### config.mk
export PLATFORM = asap7
export DESIGN_NAME = clk_div_cfg_ctrl
export DESIGN_NICKNAME = d
export VERILOG_FILES = /design/src/rtl/clk_div_cfg_ctrl.sv
export SDC_FILE = /design/constraint.sdc
export NUM_CORES = 1
export LEC_CHECK = 0
export BUFFER_PORTS_ARGS = -buffer_cell BUFx2_ASAP7_75t_R
export CAP_MARGIN = 0
export CORE_ASPECT_RATIO = 0.8
export CORE_MARGIN = 1
export CORE_UTILIZATION = 45
export CORNER = TC
export CTS_BUF_LIST = BUFx16f_ASAP7_75t_R
export CTS_CLUSTER_DIAMETER = 15
export DETAILED_ROUTE_END_ITERATION = 8
export PLACE_DENSITY = 0.71
export SETUP_SLACK_MARGIN = 10.0
export SLEW_MARGIN = 20
export SYNTH_ARGS = -nofsm -noshare
export SYNTH_HDL_FRONTEND = slang
export SYNTH_SLANG_ARGS = --single-unit
### constraint.sdc
# times in ps, capacitances in fF
create_clock -name I_ref_clk -period 220 [get_ports I_ref_clk]
set_input_delay 22 -clock I_ref_clk [delete_from_list [all_inputs] [get_ports I_ref_clk]]
set_output_delay 22 -clock I_ref_clk [all_outputs]
set_load 1 [all_outputs]
### src/rtl/clk_div_cfg_ctrl.sv
// Configuration front-end for the integer clock divider: validates ratio/bypass
// requests and applies them only on a divided-period boundary. Optional macro: CFG_LOCK_EN.
module clk_div_cfg_ctrl #(
   parameter logic [3:0] DEFAULT_RATIO = 4'd2,
   parameter logic       DEFAULT_EN    = 1'b1
) (
   input  logic       I_ref_clk,
   input  logic       I_rst_n,
   input  logic       I_cfg_valid,
   input  logic [3:0] I_cfg_ratio,
   input  logic       I_cfg_bypass,
`ifdef CFG_LOCK_EN
   input  logic       I_cfg_lock,
`endif
   output logic       O_cfg_ready,
   output logic [3:0] O_div_ratio,
   output logic       O_clk_en,
   output logic       O_cfg_err,
   output logic       O_period_tick,
   output logic [3:0] O_phase
);

   typedef enum logic [1:0] {
      IDLE  = 2'd0,
      PEND  = 2'd1,
      APPLY = 2'd2
   } state_t;

   state_t     state_q, state_d;
   logic [3:0] ratio_q, ratio_d;
   logic       en_q, en_d;
   logic [3:0] phase_q, phase_d;
   logic       err_q, err_d;
   logic [3:0] pend_ratio_q, pend_ratio_d;
   logic       pend_en_q, pend_en_d;
   logic       boundary;
   logic       xfer;

`ifdef CFG_LOCK_EN
   assign O_cfg_ready = (state_q == IDLE) && !I_cfg_lock;
`else
   assign O_cfg_ready = (state_q == IDLE);
`endif

   assign xfer     = I_cfg_valid && O_cfg_ready;
   assign boundary = (phase_q == ratio_q);

   // NOTE: every _d gets a default at the top so no path leaves it unassigned and no latch is inferred.
   always_comb begin
      state_d      = state_q;
      ratio_d      = ratio_q;
      en_d         = en_q;
      pend_ratio_d = pend_ratio_q;
      pend_en_d    = pend_en_q;
      err_d        = 1'b0;
      phase_d      = (phase_q < ratio_q) ? phase_q + 4'd1 : 4'd1;

      case (state_q)
         IDLE: begin
            if (xfer) begin
               if (!I_cfg_bypass && (I_cfg_ratio < 4'd2)) begin
                  err_d = 1'b1;
               end else begin
                  // A bypass request keeps the current ratio for when divide mode returns.
                  pend_ratio_d = I_cfg_bypass ? ratio_q : I_cfg_ratio;
                  pend_en_d    = !I_cfg_bypass;
                  state_d      = PEND;
               end
            end
         end
         PEND: begin
            // Bypass has no divided period to protect, so apply without waiting.
            if (!en_q || boundary) begin
               ratio_d = pend_ratio_q;
               en_d    = pend_en_q;
               phase_d = 4'd1;
               state_d = APPLY;
            end
         end
         APPLY:   state_d = IDLE;
         default: state_d = IDLE;
      endcase
   end

   // NOTE: state flops use non-blocking assignments so all registers update together on the edge.
   always_ff @(posedge I_ref_clk or negedge I_rst_n) begin
      if (!I_rst_n) begin
         state_q      <= IDLE;
         ratio_q      <= DEFAULT_RATIO;
         en_q         <= DEFAULT_EN;
         phase_q      <= 4'd1;
         err_q        <= 1'b0;
         pend_ratio_q <= DEFAULT_RATIO;
         pend_en_q    <= DEFAULT_EN;
      end else begin
         state_q      <= state_d;
         ratio_q      <= ratio_d;
         en_q         <= en_d;
         phase_q      <= phase_d;
         err_q        <= err_d;
         pend_ratio_q <= pend_ratio_d;
         pend_en_q    <= pend_en_d;
      end
   end

   assign O_div_ratio   = ratio_q;
   assign O_clk_en      = en_q;
   assign O_phase       = phase_q;
   assign O_cfg_err     = err_q;
   assign O_period_tick = boundary;

endmodule

======== Word-level counts from Yosys, hierarchy flattened ========
Cells that the tools add are included.
operators by class
  add/sub/neg operators ................... 1
  multipliers ............................. 0
  divide/modulo/power cells ............... 0
  order comparisons ....................... 2
  eq/ne operators ......................... 5
  shifts and indexed selects .............. 0
  mux-type cells .......................... 11
  bitwise logic cells ..................... 1
  reduce and logical (&&, ||, !) cells .... 9
operators by type and width
  kind                 number
  $mux 4               4
  $mux 2               3
  $reduce_and 3->1     2
  $add 4x1->4 const B  1
  $eq 4x4->1           1
  $lt 4x2->1 const B   1
  $lt 4x4->1           1
  $ne 2x2->1 const B   2
  $pmux 2 s2           1
  $mux 1               3
  $eq 2x1->1 const B   1
  $logic_and 1x1->1    2
  $logic_not 1->1      2
  $logic_not 2->1      1
  $ne 2x1->1 const B   1
  $reduce_and 2->1     1
  $logic_or 1x1->1     1
  $not 1->1            1
storage, ports and cells
  flip-flop bits (word level) ............. 17
  bits in latches ......................... 0
  memory bits (writable) .................. 0
  bits in read-only memories .............. 0
  input port bits ......................... 8
  output and inout port bits .............. 12
  word-level logic and storage cells ...... 36
  memories ................................ 0

======== Logic depth before layout (Yosys ltp) ========
Gate-level depths: netlist (run 1).
  depth after elaboration ................. 5
  mapped depth ............................ 5
  depth with buffers taken out ............ 5

======== Worst setup path after synthesis (run 1) ========
OpenSTA, ideal clock, no wires.
  kind .................................... register -> register
  from .................................... reg ratio_q[0], in the netlist O_div_ratio[0]
  to ...................................... reg ratio_q[1], in the netlist O_div_ratio[1]
  setup time .............................. 26.2 ps
  data arrival time ....................... 211.4 ps
  data required time ...................... 193.8 ps
  setup slack ............................. -17.7 ps
  cell stages (with the launch flop) ...... 5
  buffers on the path ..................... 0
  clock period less this slack ............ 237.7 ps
  path through ............................ DFFASRHQNx1 -> XOR2x2 -> OR4x2 -> AO21x2 -> AOI21x1
on the way
  longest elaborated chain between the ends .. 3
RTL lines
  item                               RTL line  source
  start: declaration                 30        logic [3:0] ratio_q, ratio_d;
  start signal: assignment           97        ratio_q <= ratio_d;
  $eq 4x4->1                         46        assign boundary = (phase_q == ratio_q);
  $logic_or 1x1->1                   73        if (!en_q || boundary) begin
  $reduce_and 2->1 (no source line)  n/a
No other way between the ends.
A chain may end at the register's enable or synchronous reset.

======== Worst setup path after layout (run 1) ========
  from .................................... reg phase_q[3], in the netlist O_phase[3]
  to ...................................... out O_period_tick
on the way
  longest elaborated chain between the ends .. 1
RTL lines
  item                      RTL line  source
  start: declaration        32        logic [3:0] phase_q, phase_d;
  start signal: assignment  99        phase_q <= phase_d;
  $eq 4x4->1                46
  end: declaration          19        output logic O_period_tick,
No other way between the ends.

==> results of run 1 <==
==> worst register-to-register path: stages (launching register included) <==
cell,delay [ps]
DFFASRHQNx1,63
XOR2x2,34
OR4x2,46
BUFx6f,22
INVx5,7
BUFx3,19
OA211x2,29
AOI21x1,9
==> metrics by stage <==
stage | power (W) | utilization | setup TNS [ps]
6_report | 0.000676 | 0.689 | -101
5_1_grt | 0.000698 | 0.689 | -139
3_3_place_gp | 0.000510 | 0.626 | 0
2_1_floorplan | 0.000415 | - | -69.9
3_5_place_dp | 0.000513 | 0.626 | -0.152
4_1_cts | 0.000660 | 0.675 | -91.5
==> metal layers <==
metal / up-vias / GRT usage / share of wire
M7: - / 0 / 0
M5: 0 / 0.0217 / 0.025
M6: 0 / 0 / 0
M2: 576 / 0.146 / 0.40
M4: 17 / 0.0235 / 0.084
M3: 56 / 0.125 / 0.48
M1: 392 / - / -
==> logic make-up (layout without fill, tap and decap cells) <==
logic type	count (synthesis)	count (layout)	share of synthesized area
other cells	1	17	0.00328
flops	17	17	0.483
xor+xnor	6	6	0.0721
buf+inv	16	56	0.0612
simple gates	24	24	0.173
compound gates	25	25	0.208
==> state kept, by name (all words and copies together) (netlist names) <==
name	flops
pend_ratio_q	4
pend_en_q	1
state_q	2
O_clk_en	1
O_phase	4
O_cfg_err	1
O_div_ratio	4
==> cells in the final DEF, fill, tap and decap left out, types with 2 or more instances in the layout <==
cell type	synthesis	layout
AOI21x1	5	5
BUFx2	1	19
DFFASRHQNx1	17	17
OA211x2	6	6
AND3x1	3	3
XOR2x2	5	5
INVx2	3	4
NAND2x1	9	9
INVx1	11	10
OR4x1	2	2
BUFx16f	0	3
TIEHIx1	1	17
BUFx3	0	16
BUFx6f	0	2
AND2x2	5	5
AO21x1	3	3
OA21x2	6	6
==> power groups by stage <==
stage	clock network, W	registers [W]	logic (W)
2_1_floorplan	0	0.000199	0.000216
3_3_place_gp	0	0.000188	0.000322
3_5_place_dp	0	0.000189	0.000324
4_1_cts	0.000133	0.000187	0.000339
5_1_grt	0.000136	0.000190	0.000372
6_report	0.000132	0.000187	0.000356
==> timing repair <==
item / in CTS / in global routing
endpoints found under the setup margin: 8 / 11
gates cloned: 0 / 0
pin swaps: 5 / 2
hold endpoints to repair: 12 / 0
setup buffers: 2 / 6
hold buffers: 1 / 0
gates resized for setup: 6 / 1
==> layout make-up <==
cell class | count | area share
Clock buffer | 3 | 0.0503
Multi-Input combinational cell | 55 | 0.317
Timing Repair Buffer | 37 | 0.161
Tap cell | 34 | 0.0519
Clock inverter | 1 | 0.00229
Sequential cell | 17 | 0.337
Tie cell | 17 | 0.0389
Inverter | 15 | 0.0420
==> path summary, 6_finish.rpt <==
path	startpoint	endpoint	cells after the start
min in group I_ref_clk	I_cfg_ratio[0]	pend_ratio_q[0]	3
max in group asynchronous	I_rst_n	O_phase[0]	2
worst max register to register	O_phase[3]	O_div_ratio[0]	7
worst max-delay path	O_phase[3]	O_period_tick	5
worst min-delay path	I_rst_n	pend_ratio_q[2]	2
worst min register to register	pend_en_q	O_clk_en	1
==> cells in the mapped netlist (all sizes together), types with 3 or more instances <==
master     instances
AOI21              5
OA21               6
NAND2             10
OA211              6
INV               15
XOR2               5
AND2               5
OR4                3
AO21               4
AND3               3
DFFASRHQN         17
==> qor.csv, run 1 <==
metric,value,unit
ratio of final minimum period to clock period,1.11,
RSZ-0062 raised after global routing,true,
clock group share of total power,0.196,
# clock sinks,17,
"FF+latch count, synth",17,
sw frac,0.337,
Placed Area,17.4,µm²
Min Hold Slack,11.1,ps
crit path time final,245,ps
final worst setup slack,-24.7,ps
crit end category,output port,
Psw,0.000228,W
row cnt,17,
GRT overflow,0,
cell internal pwr,0.000448,W
FILL cells,148,
hpwl dp,205,µm
first-pass GRT wire length,459,µm
Via density,5.82,
vias in the first global route,990,
Comb power frac,0.527,
CTS Root Cell,BUFx16f,
FF+latch area,6.44,µm²
PD cells,35300,nW/µm²
design area,19.1,µm²
r2r setup slk,-17,ps
die height,6.87,µm
Setup WS pre-CTS,-0.152,ps
Crit-path slowest cell,DFFASRHQNx1,
layout cell share with drive strength beyond 1,0.503,
CP Launch Type,flop,
largest net degree at the start of global routing,18,
Leakage,15.1,nW
crit-path cells,XOR2x2 > OR4x2 > BUFx6f > INVx5 > BUFx6f,
final layout net count,154,
Slew Limit Fails,0,
Synth Warn #,1,
"Hold Violations, Final",0,
Routed Antenna Nets,0,
dominant synthesized flop cell,DFFASRHQNx1,
max-cap check violation count,0,
Pre-antenna DRT Iters,2,
Initial Utilization,0.481,
M4 routed WL,23,µm
Setup CP Type,flop to output port,
CTS Buf Count,3,
synthesized area,13.3,µm²
Slew Limit Headroom,0.740,
Critical Path Most Common Cell,BUFx6f,
Routed WL per cell,1.54,µm
Synth Area per Inst,0.150,µm²
crit path max fanout,2,
Die Width,8.09,µm
crit-path max cell delay,63,ps
antenna cell count,0,
clock skew,1.39,ps
Cells after DPL,168,
Core Footprint,27.8,µm²
HP Class,primary input to asynchronous set/reset pin,
Critical path buffers and inverters,3,
final WL,275,µm
"Reg clk slew, reported paths",9,ps
Tightest Pin Transition,83.4,ps
CP required,198,ps
sequential-to-total area share from yosys stat,0.483,
TritonCTS clock tree,done,
Async SR Flop Fraction,1.00,
Worst VDD drop,8.74,mV
critical path's top delay family,flip-flops,
Finished Layout Cells,179,
M2 WL,111,µm
GRT Overall Usage,0.0647,
"Area growth, synth to finish",43.3,%
die area,55.6,µm²
Synth top area share,0.483,
CTS HTree Levels,1,
Multi-input gate area,6.05,µm²
Sequential Power Share,0.277,
CTS Buffer Depth,2,
M3 routed wirelength,133,µm
1st-iter DRT viols,13,
Buffers on Ports,19,
Setup-failing EPs final,6,
GP Congestion,0.486,
DRC Markers,0,
FMAX,4.09,GHz
Worst EP arrival,223,ps
"area leader, netlist",DFFASRHQNx1,
IO Pins,20,
failing checks,negative setup slack,
via count,1041,
"Clk Latency, worst-skew pair",36,ps
"top cells by area, synth","DFFASRHQNx1, XOR2x2, NAND2x1",
Mapped Cells,89,
Cell variety after synth,26,
status,"finished, violations left",
Power figures use the tool's default switching activity.
==> run 2: changes to the inputs <==
ABC_AREA = 1   (was not set)
PLACE_DENSITY = 0.7   (was 0.71)
==> qor.csv, run 2 <==
metric,value,unit,change
FMAX,4.29,GHz,+5.0%
crit end category,output port,,
Pre-antenna DRT Iters,2,,unchanged
die area,64.0,µm²,+15%
Cell variety after synth,30,,+15%
M3 routed wirelength,162,µm,+22%
"Clk Latency, worst-skew pair",36,ps,about the same
"Hold Violations, Final",0,,unchanged
CTS Root Cell,BUFx16f,,
crit-path cells,BUFx3 > NOR2x2 > NOR2x2 > NAND2x2 > BUFx3 > NOR2x1 > BUFx3,,
critical path's top delay family,buffers and inverters,,
Synth Warn #,1,,unchanged
dominant synthesized flop cell,DFFASRHQNx1,,
antenna cell count,0,,unchanged
"top cells by area, synth","DFFASRHQNx1, NOR2x1, OAI21x1",,
Core Footprint,34.1,µm²,+23%
Synth top area share,0.399,,-0.0845
failing checks,negative setup slack,,
final WL,297,µm,+8.0%
"top cells by count, synth","DFFASRHQNx1, INVx1, NOR2x1",,
Comb power frac,0.151,,-0.376
"Reg clk slew, reported paths",9,ps,about the same
Async SR Flop Fraction,1.00,,unchanged
PD cells,11100,nW/µm²,-69%
die height,7.36,µm,+7.1%
sw frac,0.260,,-0.0775
DRC Markers,0,,unchanged
Initial Utilization,0.475,,-0.00604
Synth Area per Inst,0.148,µm²,-1.0%
sequential-to-total area share from yosys stat,0.399,,-0.0845
crit-path max cell delay,61,ps,-2 ps
HP Class,primary input to asynchronous set/reset pin,,
M2 WL,105,µm,-5.4%
via count,1157,,+11%
r2r setup slk,-10,ps,+7 ps
GRT Overall Usage,0.0644,,-0.000258
ratio of final minimum period to clock period,1.06,,-0.0534
Leakage,23.9,nW,+59%
hpwl dp,242,µm,+18%
clock skew,1.54,ps,+0.151 ps
FF+latch area,6.44,µm²,unchanged
IO Pins,20,,unchanged
synthesized area,16.2,µm²,+21%
max-cap check violation count,0,,unchanged
setup TNS,-72.5,ps,+28.4 ps
final worst setup slack,-12.9,ps,+11.7 ps
GRT overflow,0,,unchanged
Worst EP arrival,211,ps,-12 ps
Crit-path slowest cell,DFFASRHQNx1,,
FILL cells,172,,+16%
Worst VDD drop,5.97,mV,-32%
CP required,198,ps,about the same
CP Launch Type,flop,,
"FF+latch count, synth",17,,unchanged
Setup-failing EPs final,12,,+6
CTS Buffer Depth,2,,unchanged
Setup CP Type,flop to output port,,
Routed WL per cell,1.39,µm,-9.2%
most numerous cell in the Yosys netlist,DFFASRHQNx1,,
Cells after DPL,201,,+20%
final core occ,0.670,,-0.0189
row cnt,19,,+2
"commonest non-fill, non-tap cell in the layout",BUFx3,,
Critical path buffers and inverters,3,,unchanged
GP Congestion,0.514,,+5.9%
Die Width,8.70,µm,+7.6%
1st-iter DRT viols,14,,+1
Slew Limit Fails,0,,unchanged
largest net degree at the start of global routing,18,,unchanged
clock group share of total power,0.524,,+0.328
Buffers on Ports,19,,unchanged
"Area growth, synth to finish",41.1,%,
Psw,0.0000659,W,-71%
Slew Limit Headroom,0.722,,-0.0179
RSZ-0062 raised after global routing,true,,
Multi-input gate area,7.90,µm²,+31%
TritonCTS clock tree,done,,
Finished Layout Cells,213,,+19%
crit path max fanout,3,,+1
Routed Antenna Nets,0,,unchanged
cell internal pwr,0.000188,W,-58%
M4 routed WL,19,µm,-17%
Tightest Pin Transition,89.1,ps,+5.72 ps
Via density,5.43,,-6.6%
first-pass GRT wire length,508,µm,+11%
vias in the first global route,1201,,+21%
CTS HTree Levels,1,,unchanged
crit path time final,233,ps,-11.7 ps
"area leader, netlist",DFFASRHQNx1,,
Critical Path Most Common Cell,BUFx3,,
CTS Buf Count,3,,unchanged
status,"finished, violations left",,
layout cell share with drive strength beyond 1,0.423,,-0.0806
Sequential Power Share,0.325,,+0.048
Mapped Cells,109,,+22%
# clock sinks,17,,unchanged
final layout net count,184,,+19%
most frequent cells in the layout,"BUFx3, BUFx2, DFFASRHQNx1, TIEHIx1, INVx1",,
[run 2: cell types whose count changed after synthesis, sizes merged, moves of 3 or more]
cell    change
AND2        -4
AO21        +4
AOI21       -3
AOI211      +3
BUF         +3
INV         +4
NAND3       +3
NOR2       +17
OA21        -5
OA211       -6
OAI21       +7
XOR2        -3
[run 2: kinds of logic (layout without fill, tap and decap cells)]
group,after synthesis,after routing,share of synthesized area
AND/OR/NAND/NOR,36,36,0.235
AO/OA/AOI/OAI,25,25,0.181
buffers and inverters,23,73,0.114
flip-flops,17,17,0.399
XOR/XNOR,5,5,0.0514
adder cells (fa/ha/maj),2,2,0.0171
other,1,17,0.00271
[run 2: final timing paths]
path	cells past startpoint	start	endpoint
min in group I_ref_clk	4	I_cfg_valid	O_cfg_err
setup reg to reg	8	O_phase[0]	O_div_ratio[1]
max in group asynchronous	2	I_rst_n	O_clk_en
hold / removal	2	I_rst_n	pend_ratio_q[0]
setup / recovery	7	O_div_ratio[0]	O_period_tick
hold reg to reg	1	pend_en_q	O_clk_en
[run 2: stage by stage]
step	instance area, µm²	hold WS, ps	power [W]	setup WS, ps
final	22.8	11.5	0.000254	-12.9
after global routing	22.8	11.9	0.000260	-20.1
after CTS	22.8	12.1	0.000254	-13.1
after detailed placement	20.9	34.8	0.000121	-20.1
after global placement	20.9	35.8	0.000121	-13.7
after floorplan	16.9	-4.67	0.000111	-9.99
[run 2: layout make-up]
cell class	instances	area share
inverter	19	0.0505
clock inverter	1	0.00256
multi-input combinational	68	0.346
tap	38	0.0486
clock buffer	3	0.0422
sequential	17	0.282
tie	17	0.0326
timing repair buffer	50	0.195
[run 2: metal layers]
metal	global-route usage	vias up	share of wire
M7	0	-	0
M6	0	0	0
M5	0.0194	0	0.030
M4	0.0249	18	0.064
M3	0.146	49	0.55
M2	0.123	633	0.35
M1	-	457	-
[run 2: worst register-to-register path, stage delays in order (launching register included)]
cell and delay [ps]:
DFFASRHQNx1 58, BUFx6f 26, INVx11 9, NOR2x2 13, NOR2x2 13, NAND2x2 10
OAI21x1 45, NAND3x1 21, NAND2x1 16
[run 2: power groups by stage]
| stage | Combinational [W] | Sequential [W] | Clock (W) |
|---|---|---|---|
| floorplan | 0.0000279 | 0.0000829 | 0 |
| global placement | 0.0000373 | 0.0000833 | 0 |
| detailed placement | 0.0000376 | 0.0000837 | 0 |
| CTS | 0.0000381 | 0.0000827 | 0.000133 |
| global route | 0.0000400 | 0.0000831 | 0.000137 |
| finish | 0.0000382 | 0.0000825 | 0.000133 |
[run 2: what timing repair did]
action                     4_1_cts  5_1_grt
pin swaps                       19        4
hold buffers                     1        0
resized for setup                3        1
hold endpoints to repair        12        0
setup endpoints to repair       12       12
setup buffers                    8        1
